### src/rtl/lazy_summary_scheduler_pkg.sv
// rtl/lazy_summary_scheduler_pkg.sv - shared widths, constants and FSM state type for the summary scheduler
package lazy_summary_scheduler_pkg;

    localparam int JOB_LEN         = 64;
    localparam int JOB_LEN_LOG2    = 6;
    localparam int SEQ_LL_BITS     = 8;
    localparam int SEQ_ML_BITS     = 8;
    localparam int SEQ_OFFSET_BITS = 16;
    // move_forward may equal JOB_LEN, so it needs one bit more than a head pointer
    localparam int MOVE_BITS       = JOB_LEN_LOG2 + 1;

    // JOB_LEN expressed in the width of the skip register
    localparam logic [SEQ_ML_BITS-1:0] JOB_LEN_SKIP = SEQ_ML_BITS'(JOB_LEN);

    typedef enum logic [2:0] {
        ST_IDLE  = 3'd0,
        ST_ISSUE = 3'd1,
        ST_WAIT  = 3'd2,
        ST_EMIT  = 3'd3,
        ST_SKIP  = 3'd4
    } state_e;

endpackage

### src/rtl/lazy_summary_scheduler.sv
// rtl/lazy_summary_scheduler.sv - job-by-job match request scheduler that turns engine summaries into sequences
//
// Ports:
//   clk, rst                      clock, synchronous active-high reset
//   i_job_valid/o_job_ready       new-job handshake, i_job_delim marks last job of a block
//   o_match_valid/i_match_ready   one match request at a time, with head pointer and delim
//   i_summary_*                   engine summary strobe and fields (only legal while waiting)
//   o_seq_valid/i_seq_ready       sequence output with ll/ml/offset/eoj/delim
//   o_busy, o_err                 not idle, sticky protocol error
module lazy_summary_scheduler
    import lazy_summary_scheduler_pkg::*;
(
    input  logic                       clk,
    input  logic                       rst,
    input  logic                       i_job_valid,
    output logic                       o_job_ready,
    input  logic                       i_job_delim,
    output logic                       o_match_valid,
    input  logic                       i_match_ready,
    output logic [JOB_LEN_LOG2-1:0]    o_match_head_ptr,
    output logic                       o_match_delim,
    input  logic                       i_summary_done,
    input  logic [SEQ_LL_BITS-1:0]     i_summary_ll,
    input  logic [SEQ_ML_BITS-1:0]     i_summary_ml,
    input  logic [SEQ_OFFSET_BITS-1:0] i_summary_offset,
    input  logic                       i_summary_eoj,
    input  logic [SEQ_ML_BITS-1:0]     i_summary_overlap_len,
    input  logic                       i_summary_move_to_next_job,
    input  logic [MOVE_BITS-1:0]       i_summary_move_forward,
    output logic                       o_seq_valid,
    input  logic                       i_seq_ready,
    output logic [SEQ_LL_BITS-1:0]     o_seq_ll,
    output logic [SEQ_ML_BITS-1:0]     o_seq_ml,
    output logic [SEQ_OFFSET_BITS-1:0] o_seq_offset,
    output logic                       o_seq_eoj,
    output logic                       o_seq_delim,
    output logic                       o_busy,
    output logic                       o_err
);

    state_e                     state_q, state_d;
    logic [JOB_LEN_LOG2-1:0]    head_q, head_d;
    logic [SEQ_ML_BITS-1:0]     skip_q, skip_d;
    logic                       job_delim_q, job_delim_d;
    logic                       err_q, err_d;

    // captured summary
    logic [SEQ_LL_BITS-1:0]     ll_q, ll_d;
    logic [SEQ_ML_BITS-1:0]     ml_q, ml_d;
    logic [SEQ_OFFSET_BITS-1:0] off_q, off_d;
    logic                       eoj_q, eoj_d;
    logic [SEQ_ML_BITS-1:0]     ovl_q, ovl_d;
    logic                       mtnj_q, mtnj_d;
    // move_forward == JOB_LEN wraps to the same head, so only the low bits matter
    logic [JOB_LEN_LOG2-1:0]    mf_q, mf_d;

    always_ff @(posedge clk) begin
        if (rst) begin
            state_q     <= ST_IDLE;
            head_q      <= '0;
            skip_q      <= '0;
            job_delim_q <= 1'b0;
            err_q       <= 1'b0;
            ll_q        <= '0;
            ml_q        <= '0;
            off_q       <= '0;
            eoj_q       <= 1'b0;
            ovl_q       <= '0;
            mtnj_q      <= 1'b0;
            mf_q        <= '0;
        end else begin
            state_q     <= state_d;
            head_q      <= head_d;
            skip_q      <= skip_d;
            job_delim_q <= job_delim_d;
            err_q       <= err_d;
            ll_q        <= ll_d;
            ml_q        <= ml_d;
            off_q       <= off_d;
            eoj_q       <= eoj_d;
            ovl_q       <= ovl_d;
            mtnj_q      <= mtnj_d;
            mf_q        <= mf_d;
        end
    end

    always_comb begin
        state_d     = state_q;
        head_d      = head_q;
        skip_d      = skip_q;
        job_delim_d = job_delim_q;
        err_d       = err_q;
        ll_d        = ll_q;
        ml_d        = ml_q;
        off_d       = off_q;
        eoj_d       = eoj_q;
        ovl_d       = ovl_q;
        mtnj_d      = mtnj_q;
        mf_d        = mf_q;

        o_job_ready      = 1'b0;
        o_match_valid    = 1'b0;
        o_match_head_ptr = head_q;
        o_match_delim    = 1'b0;
        o_seq_valid      = 1'b0;
        o_seq_ll         = '0;
        o_seq_ml         = '0;
        o_seq_offset     = '0;
        o_seq_eoj        = 1'b0;
        o_seq_delim      = 1'b0;

        // a strobe while no request is outstanding is dropped and flagged
        if (i_summary_done && (state_q != ST_WAIT)) begin
            err_d = 1'b1;
        end

        case (state_q)
            ST_IDLE: begin
                o_job_ready = 1'b1;
                if (i_job_valid) begin
                    job_delim_d = i_job_delim;
                    if (skip_q < JOB_LEN_SKIP) begin
                        head_d  = skip_q[JOB_LEN_LOG2-1:0];
                        skip_d  = '0;
                        state_d = ST_ISSUE;
                    end else begin
                        state_d = ST_SKIP;
                    end
                end
            end

            ST_ISSUE: begin
                o_match_valid = 1'b1;
                o_match_delim = job_delim_q;
                if (i_match_ready) begin
                    state_d = ST_WAIT;
                end
            end

            ST_WAIT: begin
                if (i_summary_done) begin
                    ll_d   = i_summary_ll;
                    ml_d   = i_summary_ml;
                    off_d  = i_summary_offset;
                    eoj_d  = i_summary_eoj;
                    ovl_d  = i_summary_overlap_len;
                    mtnj_d = i_summary_move_to_next_job;
                    mf_d   = i_summary_move_forward[JOB_LEN_LOG2-1:0];
                    // zero progress within a job would livelock: end the job instead
                    if ((i_summary_move_forward == '0) && !i_summary_move_to_next_job) begin
                        err_d  = 1'b1;
                        eoj_d  = 1'b1;
                        mtnj_d = 1'b1;
                    end
                    state_d = ST_EMIT;
                end
            end

            ST_EMIT: begin
                o_seq_valid  = 1'b1;
                o_seq_ll     = ll_q;
                o_seq_ml     = ml_q;
                o_seq_offset = off_q;
                o_seq_eoj    = eoj_q;
                o_seq_delim  = job_delim_q && eoj_q;
                if (i_seq_ready) begin
                    if (!mtnj_q) begin
                        head_d  = head_q + mf_q;
                        state_d = ST_ISSUE;
                    end else begin
                        skip_d  = job_delim_q ? '0 : ovl_q;
                        state_d = ST_IDLE;
                    end
                end
            end

            ST_SKIP: begin
                o_seq_valid = 1'b1;
                o_seq_eoj   = 1'b1;
                o_seq_delim = job_delim_q;
                if (i_seq_ready) begin
                    skip_d  = job_delim_q ? '0 : (skip_q - JOB_LEN_SKIP);
                    state_d = ST_IDLE;
                end
            end

            default: begin
                state_d = ST_IDLE;
            end
        endcase
    end

    assign o_busy = (state_q != ST_IDLE);
    assign o_err  = err_q;

endmodule

### config.mk
export PLATFORM = asap7
export DESIGN_NAME = lazy_summary_scheduler
export DESIGN_NICKNAME = d
export VERILOG_FILES = /design/src/rtl/lazy_summary_scheduler_pkg.sv /design/src/rtl/lazy_summary_scheduler.sv
export SDC_FILE = /design/constraint.sdc
export NUM_CORES = 1
export LEC_CHECK = 0
export ABC_CLOCK_PERIOD_IN_PS = 200
export BUFFER_PORTS_ARGS = -buffer_cell BUFx3_ASAP7_75t_R
export CAP_MARGIN = 10
export CELL_PAD_IN_SITES_DETAIL_PLACEMENT = 0
export CELL_PAD_IN_SITES_GLOBAL_PLACEMENT = 2
export CORE_MARGIN = 1
export CORE_UTILIZATION = 30
export CORNER = BC
export DETAILED_ROUTE_END_ITERATION = 10
export HOLD_SLACK_MARGIN = 2.0
export PLACE_DENSITY = 0.76
export SYNTH_ARGS = -nofsm -noshare
export SYNTH_HDL_FRONTEND = slang
export SYNTH_SLANG_ARGS = --single-unit
### constraint.sdc
# times in ps, capacitances in fF
create_clock -name clk -period 200 [get_ports clk]
set_input_delay 40 -clock clk [delete_from_list [all_inputs] [get_ports clk]]
set_output_delay 40 -clock clk [all_outputs]
set_load 2 [all_outputs]
### asap7_excerpts/config.mk
# Excerpt of asap7/config.mk
# The design's config.mk overrides what is set with ?=.
export DONT_USE_CELLS          = *x1p*_ASAP7* *xp*_ASAP7*
export DONT_USE_CELLS          += SDF* ICG*
export PLACE_DENSITY ?= 0.60
export MIN_ROUTING_LAYER       ?= M2
export MIN_CLK_ROUTING_LAYER   ?= M4
export MAX_ROUTING_LAYER       ?= M7
### asap7_excerpts/tech.lef
# Excerpt of asap7/lef/asap7_tech_1x_201209.lef
LAYER M2
  TYPE ROUTING ;
  DIRECTION HORIZONTAL ;
  WIDTH 0.018 ;
  PITCH 0.045 0.036 ;
END M2
LAYER M3
  TYPE ROUTING ;
  DIRECTION VERTICAL ;
  PITCH 0.036 ;
  WIDTH 0.018 ;
END M3
LAYER M4
  TYPE ROUTING ;
  DIRECTION HORIZONTAL ;
  PITCH 0.048 ;
  WIDTH 0.024 ;
END M4
LAYER M5
  TYPE ROUTING ;
  DIRECTION VERTICAL ;
  PITCH 0.048 ;
  WIDTH 0.024 ;
END M5
LAYER M6
  TYPE ROUTING ;
  DIRECTION HORIZONTAL ;
  PITCH 0.064 ;
  WIDTH 0.032 ;
END M6
LAYER M7
  TYPE ROUTING ;
  DIRECTION VERTICAL ;
  PITCH 0.064 ;
  WIDTH 0.032 ;
  TYPE ROUTING ;
  DIRECTION VERTICAL ;
END M7
# Excerpt of asap7/lef/asap7sc7p5t_28_R_1x_220121a.lef
SITE asap7sc7p5t
  CLASS CORE ;
  SIZE 0.054 BY 0.270 ;
END asap7sc7p5t
### asap7_excerpts/setRC.tcl
# Excerpt of asap7/setRC.tcl
# Resistance in kohm and capacitance in fF, per um of wire. Final timing uses extracted values instead.
set_layer_rc -layer M2 -resistance 4.62311E-02 -capacitance 1.84542E-01
set_layer_rc -layer M3 -resistance 3.63251E-02 -capacitance 1.53955E-01
set_layer_rc -layer M4 -resistance 2.03083E-02 -capacitance 1.89434E-01
set_layer_rc -layer M5 -resistance 1.93005E-02 -capacitance 1.71593E-01
set_layer_rc -layer M6 -resistance 1.18619E-02 -capacitance 1.76146E-01
set_layer_rc -layer M7 -resistance 1.25311E-02 -capacitance 1.47030E-01
set_wire_rc -signal -resistance 3.23151E-02 -capacitance 1.73323E-01
set_wire_rc -clock -resistance 5.13971E-02 -capacitance 1.44549E-01
### asap7_excerpts/cells.lib
/* An excerpt, not the whole library; the values are those that the flow read. Cells: for some kinds
   of gate, the type with the most total area after synthesis of the first run. Some cells of the
   worst setup path after synthesis of the first run are included. Some of that path's arcs have
   their delay table, in full. The other tables are samples, cut to their first index points. All
   files have the units and conditions of the first. Everything else is left out. */
/* asap7/lib/NLDM/asap7sc7p5t_OA_RVT_FF_nldm_211120.lib.gz */
library (asap7sc7p5t_OA_RVT_FF_nldm_211120) {
  delay_model : table_lookup;
  capacitive_load_unit (1,ff);
  leakage_power_unit : "1pW";
  time_unit : "1ps";
  voltage_unit : "1V";
  nom_temperature : 0;
  nom_voltage : 0.77;
  operating_conditions (PVT_0P77V_0C) {
    process : 1;
    temperature : 0;
    voltage : 0.77;
  }
  cell (OA211x2_ASAP7_75t_R) {
    area : 0.11664;
    leakage_power () {
      value : 109.87;
    }
    pin (Y) {
      direction : output;
      function : "(A1 * B * C) + (A2 * B * C)";
    }
    pin (A1) {
      direction : input;
      capacitance : 0.541166;
    }
    pin (A2) {
      direction : input;
      capacitance : 0.570419;
    }
    pin (B) {
      direction : input;
      capacitance : 0.437017;
    }
    pin (C) {
      direction : input;
      capacitance : 0.447261;
    }
  }
}
/* asap7/lib/NLDM/asap7sc7p5t_SIMPLE_RVT_FF_nldm_211120.lib.gz */
library (asap7sc7p5t_SIMPLE_RVT_FF_nldm_250407) {
  lu_table_template (delay_template_7x7) {
    variable_1 : input_net_transition;
    variable_2 : total_output_net_capacitance;
  }
  cell (NAND2x1_ASAP7_75t_R) {
    area : 0.08748;
    cell_leakage_power : 73.0228;
    leakage_power () {
      value : 73.0228;
    }
    pin (Y) {
      direction : output;
      function : "(!A) + (!B)";
      timing () {
        related_pin : "B";
        timing_sense : negative_unate;
        timing_type : combinational;
        cell_rise (delay_template_7x7) {
          index_1 ("5, 10, 20, 40, 80, 160, 320");
          index_2 ("0.72, 1.44, 2.88, 5.76, 11.52, 23.04, 46.08");
          values ( \
            "6.22961, 8.31209, 12.2772, 19.9626, 35.14, 65.3641, 125.764", \
            "7.80387, 9.91639, 13.8902, 21.6295, 36.8554, 67.1283, 127.512", \
            "10.0462, 12.84, 17.2648, 25.0184, 40.2995, 70.6058, 131.058", \
            "13.3297, 16.99, 22.7989, 31.8865, 47.2529, 77.6117, 138.115", \
            "18.2496, 23.0692, 30.6842, 42.7136, 61.0688, 91.7357, 152.261", \
            "25.8527, 32.0535, 42.1948, 58.0262, 82.2779, 119.461, 180.477", \
            "38.1517, 46.3585, 59.5284, 80.5217, 112.785, 161.697, 236.168" \
          );
        }
      }
    }
    pin (A) {
      direction : input;
      capacitance : 1.07898;
    }
    pin (B) {
      direction : input;
      capacitance : 1.08055;
    }
  }
  cell (NOR2x1_ASAP7_75t_R) {
    area : 0.08748;
    pin (Y) {
      direction : output;
      function : "(!A * !B)";
      timing () {
        related_pin : "B";
        timing_sense : negative_unate;
        timing_type : combinational;
        cell_fall (delay_template_7x7) {
          index_1 ("5, 10, 20, 40, 80, 160, 320");
          index_2 ("0.72, 1.44, 2.88, 5.76, 11.52, 23.04, 46.08");
          values ( \
            "5.76459, 7.58798, 11.061, 17.8188, 31.1867, 57.8425, 111.108", \
            "7.09374, 9.07232, 12.5792, 19.3799, 32.7821, 59.4597, 112.744", \
            "8.81029, 11.4265, 15.6103, 22.5113, 35.9617, 62.696, 115.993", \
            "11.1162, 14.5169, 20.0074, 28.5541, 42.3803, 69.1332, 122.453", \
            "14.1667, 18.6409, 25.8586, 37.1815, 54.4579, 82.1005, 135.469", \
            "18.2503, 24.149, 33.5791, 48.4299, 71.3225, 106.142, 161.47", \
            "23.5388, 31.4111, 43.8414, 63.4648, 93.5587, 139.744, 209.659" \
          );
        }
      }
    }
    pin (A) {
      direction : input;
      capacitance : 1.08944;
    }
    pin (B) {
      direction : input;
      capacitance : 1.10419;
    }
  }
}
/* asap7/lib/NLDM/asap7sc7p5t_SEQ_RVT_FF_nldm_220123.lib */
library (asap7sc7p5t_SEQ_RVT_FF_nldm_220123) {
  lu_table_template (delay_template_7x7) {
    variable_1 : input_net_transition;
    variable_2 : total_output_net_capacitance;
  }
  power_lut_template (passive_power_template_7x1) {
    variable_1 : input_transition_time;
  }
  cell (DFFHQNx1_ASAP7_75t_R) {
    area : 0.2916;
    leakage_power () {
      value : 150.698;
    }
    pin (QN) {
      direction : output;
      function : "IQN";
      timing () {
        related_pin : "CLK";
        timing_sense : non_unate;
        timing_type : rising_edge;
        cell_rise (delay_template_7x7) {
          index_1 ("5, 10, 20, 40, 80, 160, 320");
          index_2 ("0.72, 1.44, 2.88, 5.76, 11.52, 23.04, 46.08");
          values ( \
            "33.7549, 37.0862, 42.5329, 51.6495, 67.6078, 98.0141, 158.312", \
            "35.3278, 38.6193, 44.0722, 53.2093, 69.1807, 99.5755, 159.863", \
            "37.8917, 41.225, 46.6707, 55.7888, 71.7458, 102.15, 162.447", \
            "41.5975, 44.9369, 50.3807, 59.4977, 75.4545, 105.863, 166.15", \
            "46.4214, 49.7606, 55.2055, 64.3239, 80.2705, 110.691, 170.977", \
            "52.6827, 56.0193, 61.4665, 70.5944, 86.5556, 116.977, 177.287", \
            "60.1412, 63.481, 68.9239, 78.0464, 94.0076, 124.42, 184.711" \
          );
        }
      }
    }
    pin (CLK) {
      direction : input;
      capacitance : 0.52201;
      internal_power () {
        when : "(!D * !QN)";
        fall_power (passive_power_template_7x1) {
          index_1 ("5, 10");
          values ( \
            "0.729938, 0.724046" \
          );
        }
      }
    }
    pin (D) {
      direction : input;
      capacitance : 0.62135;
    }
    ff (IQN,IQNN) {
      clocked_on : "CLK";
      next_state : "!D";
    }
  }
}
# Use of the excerpt's cells after synthesis of the first run
# synth_cells_by_type
cell	n	area_um2
DFFHQNx1	67	19.537
OA211x2	57	6.648
NAND2x1	56	4.899
NOR2x1	37	3.237
other types (33)	154	14.959
total	371	49.280

# Cell delays on the worst setup path before layout of the first run
# OpenSTA, ideal clock, no wires.
# synth_path_start
kind	register to output
launch_clk_at_ps	0.0
# synth_path_arcs
cell	pins	edge_in_out	in_slew_ps	load_fF	arc_delay_ps
DFFHQNx1	CLK -> QN	rise -> rise	0.0	6.27	51.5
NOR2x1	B -> Y	rise -> fall	44.8	4.83	26.7
NAND2x1	B -> Y	fall -> rise	32.9	2.29	18.7
BUFx2	A -> Y	rise -> rise	22.1	8.10	27.1
BUFx2	A -> Y	rise -> rise	27.0	11.32	32.3
NOR2x1	B -> Y	rise -> fall	36.5	2.00	16.0
# synth_path_end
arrival_ps	172.3
required_time_ps	160.0
path_slack_ps	-12.3

==> flow_summary.toml, run 1 <==
[worst_hold_path]
holdPathStages = 2
min_path_type = "in2reg"
hp-start = "i_summary_offset[13]"
hold_end = "off_q[13]$_SDFFE_PP0P_"

[setup_path]
r2r_cells = 8
crit_required_ps = 160
r2r_setup_slack_ps = -0.1
cp_max_fo = 7
rr_endpoint = "skip_q[3]$_SDFFE_PP0P_"
startpoint_type = "flop"
timing.rr.start = "state_q[2]$_SDFFE_PP0P_"
path_class = "reg2out"
arrival_ps = 186
end_kind = "output port"

[sta]
slew_viol_final = 0
rsz0062_at_grt = "yes"
max_freq_mhz = 4430
relSlewSlack_pct = 83.1
worstMarginPinSlew_ps = 53.9
fin_worst_skew_ps = 2.40
hold_violations = 0
fin_hold_ws_ps = 10.4
finalSetupTns_ps = -790
fin_crit_ps = 226
fin_crit_sh_pct = 113
setup_violations = 40
fin_ws_ps = -25.8

[power]
power_mw = 1.95
ir_drop_v = 0.00539
powerDensity_mw_per_mm2 = 29400
leakage_nw = 46.5

[finish]
seqCellArea_um2 = 19.6
fillers = 841
antenna_cells = 0
areaGrowthSynthToFinish_pct = 34.5
multi_input_area_um2 = 27.5
drive_above_1_share_pct = 54.6
finalCoreUtilization_pct = 41.0
nets = 548

[synthesis]
synth.top_cell.area_share_pct = 39.6
ys_ff_latch = 67
synth_commonest_cells = "DFFHQNx1 (67), OA211x2 (57), NAND2x1 (56), NOR2x1 (37), INVx1 (22)"
synth_area_um2 = 49.3
synth_ff_type = "DFFHQNx1"
syn_inst = 371
ys_warn_count = 1
yosysTopAreaCell = "DFFHQNx1"
syn_nets = 428
async_flop_share_pct = 0
syn_area_per_cell_um2 = 0.133
yosys.cell_types.count = 37
seq_area_frac_synth_pct = 39.6
synth.area.top_cells = "DFFHQNx1 (40%), OA211x2 (13%), NAND2x1 (9.9%)"
synth_most_common_cell = "DFFHQNx1"

[route]
vias = 3831
firstDrtPassIters = 3
final_antenna_net_count = 0
drt_iter0_drc = 53
wirelength_um = 1170
avgRoutedWirePerCell_um = 1.98
viasPerCell = 6.49
drc_errors = 0

[clock_tree]
cts_tree = "done"
clkLatencyLatePin_ps = 47
path_clk_slew_ps = 17
cts_made_buffers = 9
hold_buffers = 0
htree_levels = 3
root_buffer = "BUFx4"
cts.path.max_buffers = 2
clkSinkCount = 67

[grt]
grt_max_degree = 29
track_usage_pct = 6.65
grt_pass1_wl_um = 1800
grt-ovfl-total = 0
grt_pass1_vias = 3795

[run_status]
violations = "negative setup slack"
status = "finished with violations"

[place]
hpwlAfterDp_um = 847
globalplace.congestion = 0.536
port_buffers = 101

[floorplan]
ios = 102
dieArea_um2 = 220
num_rows = 47
core_um2 = 162
start_util_pct = 30.5
dieHeight_um = 14.8
die_w_um = 14.8

[flow_run]
cap_violations = 0
cells in the final DEF (no fill, tap or decap), drive strengths merged, types with 9 or more instances in the layout:
master and count:
NAND2 58, DFFHQN 67, OR2 9, AO21 18
INV 26, BUF 152, AND3 10, NOR2 37
OR3 10, OA211 57
worst max-delay path, cell delays in order, from the launching register on:
cell and delay [ps]:
DFFHQNx2 49, NOR2x2 13, NAND2x2 15, BUFx3 17, BUFx12f 13, NOR2x1 9, BUFx3 15
per-stage QoR:
step,std cells,setup WS [ps],area (um^2)
final,590,-25.8,66.3
after CTS,582,-22.6,63.9
after floorplan,371,4.20,49.4
after global placement,559,9.58,60.9
after detailed placement,559,6.28,60.9
after global routing,590,-32.2,66.3
layer usage:
layer	vias to the layer above	GRT usage (%)	wire, um
M7	-	0	0
M6	0	0	0
M5	0	3.90	80
M4	78	3.82	124
M3	210	11.4	509
M2	2021	13.9	451
M1	1522	-	-
kinds of logic after synthesis:
logic type	synth area share (%)
compound gates	25.1
xor+xnor	2.28
fa+ha+maj	1.21
buf+inv	7.22
flops	39.6
simple gates	24.5
registers in the layout, summed over array words and instances (netlist names):
| signal | cells |
|---|---|
| eoj_q | 1 |
| job_delim_q | 1 |
| ll_q | 8 |
| mf_q | 6 |
| ml_q | 8 |
| mtnj_q | 1 |
| o_err | 1 |
| o_match_head_ptr | 6 |
| off_q | 16 |
| ovl_q | 8 |
| skip_q | 8 |
| state_q | 3 |
timing repair:
action / 4_1_cts / 5_1_grt
endpoints found under the setup margin: 39 / 45
pin swaps: 1 / 0
gates cloned: 0 / 4
gates resized for setup: 10 / 33
setup buffers: 7 / 4
power breakdown:
group | internal (mW) | leakage [nW] | total, mW | switching (mW)
Clock | 0.211 | 1.49 | 0.404 | 0.193
Combinational | 0.426 | 34.0 | 0.824 | 0.398
Sequential | 0.641 | 11.1 | 0.722 | 0.0806
Total | 1.28 | 46.5 | 1.95 | 0.672
how the worst max path moves through the flow:
stage	start	slack (ps)	cells after the start	end
floorplan	state_q[2]$_SDFFE_PP0P_	4	6	o_seq_valid
global placement	state_q[1]$_SDFFE_PP0P_	10	5	o_seq_ll[6]
detailed placement	state_q[1]$_SDFFE_PP0P_	6	5	o_seq_ml[4]
CTS	state_q[1]$_SDFFE_PP0P_	-23	5	o_match_delim
global route	state_q[0]$_SDFFE_PP0P_	-32	6	o_seq_offset[13]
finish	state_q[0]$_SDFFE_PP0P_	-26	6	o_seq_offset[13]
layout make-up:
type / count / share of cell area (%)
multi-input cells: 251 / 41.4
flip-flops and latches: 67 / 29.5
repair buffers: 138 / 20.3
well taps: 94 / 4.14
clock buffers: 14 / 2.55
inverters: 24 / 1.78
clock inverters: 2 / 0.264
No activity file was read; power rests on OpenSTA's default activity.
==> run 2: changes to the inputs <==
--- a/config.mk
+++ b/config.mk
@@ -8,14 +8,12 @@
 export ABC_CLOCK_PERIOD_IN_PS = 200
 export BUFFER_PORTS_ARGS = -buffer_cell BUFx3_ASAP7_75t_R
 export CAP_MARGIN = 10
-export CELL_PAD_IN_SITES_DETAIL_PLACEMENT = 0
-export CELL_PAD_IN_SITES_GLOBAL_PLACEMENT = 2
 export CORE_MARGIN = 1
 export CORE_UTILIZATION = 30
 export CORNER = BC
 export DETAILED_ROUTE_END_ITERATION = 10
 export HOLD_SLACK_MARGIN = 2.0
-export PLACE_DENSITY = 0.76
+export PLACE_DENSITY = 0.54
 export SYNTH_ARGS = -nofsm -noshare
 export SYNTH_HDL_FRONTEND = slang
 export SYNTH_SLANG_ARGS = --single-unit
==> run 2 against run 1 <==
Effect of this change:
- global-route usage down 0.29 points
- worst setup slack better by 5.5 ps
- flip-flop and latch count unchanged
- maximum frequency up 2.5%
- non-clock buffer count up 10
- register-to-register slack worse by 8 ps
- the flow still finishes with violations (negative setup slack)
- critical path depth down 1
- largest cell class unchanged
- total power up 3.0%
- sequential power down 0.6%
- clock-buffer cell count unchanged
- first-iteration DRC count up 70%
==> flow_summary.toml, run 2 (synthesis gave the netlist of run 1 again) <==
[run_status]
status = "finished with violations"
violations = "negative setup slack"

[setup_path]
arrival_ps = 180
end_kind = "output port"
critPathBufInv = 2
crit_required_ps = 160
cp_max_fo = 29
crit_path_max_incr_delay_ps = 49
path_class = "reg2out"
cp_slowest_cell = "DFFHQNx2"
cp_top_family = "flip-flops"
crit_chain = "NOR2x2 -> NAND2x2 -> BUFx24 -> NOR2x1 -> BUFx3"
startpoint_type = "flop"

[grt]
grt_pass1_vias = 3574
grt-ovfl-total = 0
grt_pass1_wl_um = 1740
track_usage_pct = 6.36
grt_max_degree = 62

[finish]
drive_above_1_share_pct = 53.5
fillers = 788
nets = 560
finalInstanceArea_um2 = 67.3
largest_reg_flops = 16
finalCoreUtilization_pct = 41.6
layout_commonest_cell = "BUFx3"
layout_common_cells = "BUFx3 (124), DFFHQNx1 (66), OA211x2 (57), NAND2x1 (53), NOR2x1 (30)"
antenna_cells = 0
top_register = "off_q"
areaGrowthSynthToFinish_pct = 36.6

[sta]
fin_crit_sh_pct = 110
setup_violations = 43
hold_violations = 0
fin_crit_ps = 220
relSlewSlack_pct = 79.6
max_freq_mhz = 4540
fin_ws_ps = -20.3
slew_viol_final = 0
worstMarginPinSlew_ps = 65.1
rsz0062_at_grt = "yes"
fin_worst_skew_ps = 2.43

[worst_hold_path]
min_path_type = "in2reg"

[clock_tree]
clkSinkCount = 67
path_clk_slew_ps = 16
htree_levels = 3
clkLatencyLatePin_ps = 46
root_buffer = "BUFx4"
cts_made_buffers = 9
hold_buffers = 0
cts.path.max_buffers = 2
cts_tree = "done"

[power]
powerDensity_mw_per_mm2 = 29800
leakage_nw = 48.8
power_mw = 2.01
ir_drop_v = 0.00659

[route]
viasPerCell = 6.44
wirelength_um = 1220
firstDrtPassIters = 4
drc_errors = 0
avgRoutedWirePerCell_um = 2.02
final_antenna_net_count = 0
vias = 3868
drt_iter0_drc = 90

[floorplan]
ios = 102
core_um2 = 162
start_util_pct = 30.5
dieArea_um2 = 220
dieHeight_um = 14.8
die_w_um = 14.8
num_rows = 47

[flow_run]
cap_violations = 0

[place]
dpl_cell_area_um2 = 61.2
globalplace.congestion = 0.549
port_buffers = 101
hpwlAfterDp_um = 820
-- run 2: cell count changes in the layout (fill, tap and decap cells not counted), sizes merged --
cell,before,now
BUF,152,162
NAND2,58,60
INV,26,25
-- run 2: final cells by class --
type | count | area, um^2 | share of cell area, %
clock buffer | 14 | 1.53 | 2.27
clock inverter | 1 | 0.0729 | 0.108
multi-input combinational | 253 | 27.3 | 40.5
timing repair buffer | 148 | 14.9 | 22.2
inverter | 24 | 1.22 | 1.82
sequential | 67 | 19.6 | 29.0
tap | 94 | 2.74 | 4.07
-- run 2: final timing paths --
check,from,to,slack [ps],cells after the start
setup / recovery,state_q[0]$_SDFFE_PP0P_,o_seq_ll[3],-20,5
hold / removal,i_summary_offset[10],off_q[10]$_SDFFE_PP0P_,11,2
setup reg to reg,state_q[1]$_SDFFE_PP0P_,o_match_head_ptr[3]$_SDFFE_PP0P_,-8,9
hold reg to reg,o_err$_SDFF_PP0_,o_err$_SDFF_PP0_,38,1
-- run 2: through the flow --
| step | setup slack, ps | setup TNS, ps | cells | hold slack [ps] |
|---|---|---|---|---|
| 4_1_cts | -21.2 | -689 | 586 | 9.70 |
| 3_5_place_dp | 7.58 | 0 | 559 | 37.1 |
| 5_1_grt | -28.8 | -1067 | 601 | 7.49 |
| 2_1_floorplan | 4.20 | 0 | 371 | 35.3 |
| 3_3_place_gp | 7.57 | 0 | 559 | 36.7 |
| 6_report | -20.3 | -713 | 601 | 11.2 |
-- run 2: what timing repair did --
item / CTS / global route
setup buffers: 12 / 4
endpoints found under the setup margin: 39 / 95
cloned: 0 / 11
pin swaps: 8 / 15
gates resized for setup: 22 / 30
-- run 2: routing by layer --
metal	wire length (um)	up-vias	track usage [%]
M1	-	1547	-
M2	514	2033	14.8
M3	521	216	10.7
M4	98	72	2.32
M5	80	0	3.79
M6	0	0	0
M7	0	-	0
-- run 2: power by group --
part / switching [mW] / internal [mW] / leakage [nW]
Clock: 0.180 / 0.180 / 1.22
Combinational: 0.420 / 0.511 / 36.5
Sequential: 0.0766 / 0.641 / 11.0
Total: 0.676 / 1.33 / 48.8
==> run 3: changes to the inputs <==
--- a/config.mk
+++ b/config.mk
@@ -14,6 +14,7 @@
 export DETAILED_ROUTE_END_ITERATION = 10
 export HOLD_SLACK_MARGIN = 2.0
 export PLACE_DENSITY = 0.54
+export SETUP_SLACK_MARGIN = 40.0
 export SYNTH_ARGS = -nofsm -noshare
 export SYNTH_HDL_FRONTEND = slang
 export SYNTH_SLANG_ARGS = --single-unit
==> run 3 against run 2 <==
Effect of this change:
- the run still ends with negative setup slack unresolved
- sequential power barely moved
- worst setup slack worse by 3.8 ps
- sequential share of layout area grew 0.27 points
- maximum frequency down 1.7%
- routed wire length grew 0.41%
- die area did not move
- cell count increased by 1.0%
- non-clock buffer count is 5 higher
- clock skew increased by 0.050 ps
- total power down 3.3%
- via count up 0.54%
- critical path type unchanged
- highest routed layer unchanged
==> flow_summary.toml, run 3 (synthesis gave the netlist of run 1 again) <==
[run_status]
status = "finished with violations"
violations = "negative setup slack"

[sta]
fin_ws_ps = -24.2
fin_crit_ps = 224
rsz0062_at_grt = "yes"
fin_crit_sh_pct = 112
max_freq_mhz = 4460
fin_worst_skew_ps = 2.48
finalSetupTns_ps = -700
worstMarginPinSlew_ps = 76.3
relSlewSlack_pct = 76.1
hold_violations = 0
slew_viol_final = 0
setup_violations = 39

[grt]
grt_pass1_vias = 3808
grt_max_degree = 49
track_usage_pct = 6.95
grt_pass1_wl_um = 1890
grt-ovfl-total = 0

[floorplan]
ios = 102
core_um2 = 162
dieArea_um2 = 220
dieHeight_um = 14.8
start_util_pct = 30.5
num_rows = 47
die_w_um = 14.8

[finish]
antenna_cells = 0
nets = 565
layout_commonest_cell = "BUFx3"
largest_reg_flops = 16
fillers = 832
top_register = "off_q"
seqCellArea_um2 = 19.6
layout_common_cells = "BUFx3 (131), DFFHQNx1 (62), OA211x2 (57), NAND2x1 (54), NOR2x1 (35)"
drive_above_1_share_pct = 54.6
multi_input_area_um2 = 26.9
areaGrowthSynthToFinish_pct = 35.7
final_cells = 607

[setup_path]
arrival_ps = 184
cp_max_fo = 6
r2r_setup_slack_ps = 1
path_class = "reg2out"
crit_required_ps = 160
startpoint_type = "flop"
end_kind = "output port"

[route]
viasPerCell = 6.41
drc_errors = 0
drt_iter0_drc = 79
vias = 3889
firstDrtPassIters = 4
avgRoutedWirePerCell_um = 2.01
final_antenna_net_count = 0
wirelength_um = 1220

[power]
power_mw = 1.94
power_switching_uw = 666
powerDensity_mw_per_mm2 = 29000
swShare_pct = 34.3
leakage_nw = 48.3
pwr-share-clk_pct = 17.7
ir_drop_v = 0.00654
p_seq_share_pct = 36.8
p_int_mw = 1.28
combPwrFrac_pct = 45.4

[clock_tree]
cts_made_buffers = 9
cts_tree = "done"
cts.path.max_buffers = 2
path_clk_slew_ps = 16
clkSinkCount = 67
hold_buffers = 0
htree_levels = 3
root_buffer = "BUFx4"
clkLatencyLatePin_ps = 47

[place]
globalplace.congestion = 0.534
dp_cells = 560
hpwlAfterDp_um = 833
port_buffers = 101

[worst_hold_path]
min_path_type = "in2reg"

[flow_run]
cap_violations = 0
[run 3: cell types whose count changed in the layout (fill, tap and decap cells not counted), sizes merged]
cell / change
BUF: +6
[run 3: area by class of cell]
type	count	share of cell area, %
well taps	94	4.10
inverters	24	1.90
repair buffers	153	22.1
multi-input cells	253	40.2
clock inverters	1	0.109
clock buffers	15	2.22
flip-flops and latches	67	29.3
[run 3: power groups by stage]
stage	registers (mW)	logic (mW)	clock network (mW)
finish	0.716	0.883	0.345
global route	0.720	0.918	0.367
CTS	0.715	0.851	0.353
detailed placement	0.746	0.727	0
global placement	0.746	0.724	0
floorplan	0.735	0.601	0
[run 3: per-layer routing]
layer  vias to the layer above  wire length, um  global-route usage, %
M1                        1558                -                      -
M2                        2076              486                   15.3
M3                         186              549                   12.6
M4                          69              110                   3.90
M5                           0               73                   2.49
M6                           0                0                      0
M7                           -                0                      0
[run 3: timing repair]
| item | in CTS | in global routing |
|---|---|---|
| pin swaps | 8 | 13 |
| setup endpoints to repair | 105 | 110 |
| gates cloned | 9 | 1 |
| setup buffers | 13 | 8 |
| gates resized for setup | 35 | 11 |
[run 3: worst paths after layout]
path | start | endpoint | cells after the start
min reg2reg | ovl_q[0]$_SDFFE_PP0P_ | skip_q[0]$_SDFFE_PP0P_ | 2
min | i_summary_offset[6] | off_q[6]$_SDFFE_PP0P_ | 2
max | state_q[0]$_SDFFE_PP0P_ | o_match_delim | 5
max reg2reg | state_q[2]$_SDFFE_PP0P_ | skip_q[3]$_SDFFE_PP0P_ | 8
[run 3: through the flow]
stage | hold WS, ps | utilization (%) | setup slack, ps | area [um^2]
after global routing | 7.04 | 41.4 | -30.4 | 66.9
after global placement | 37.8 | 37.6 | 9.18 | 60.9
after floorplan | 35.3 | - | 10.6 | 50.0
final | 11.2 | 41.4 | -24.2 | 66.9
after CTS | 9.19 | 40.6 | -23.9 | 65.6
after detailed placement | 38.5 | 37.6 | 5.61 | 60.9
[run 3: critical path: stages (launching register included)]
cell	delay (ps)
DFFHQNx2	49
BUFx4f	21
INVx1	13
AND3x1	23
AND2x2	16
BUFx3	13
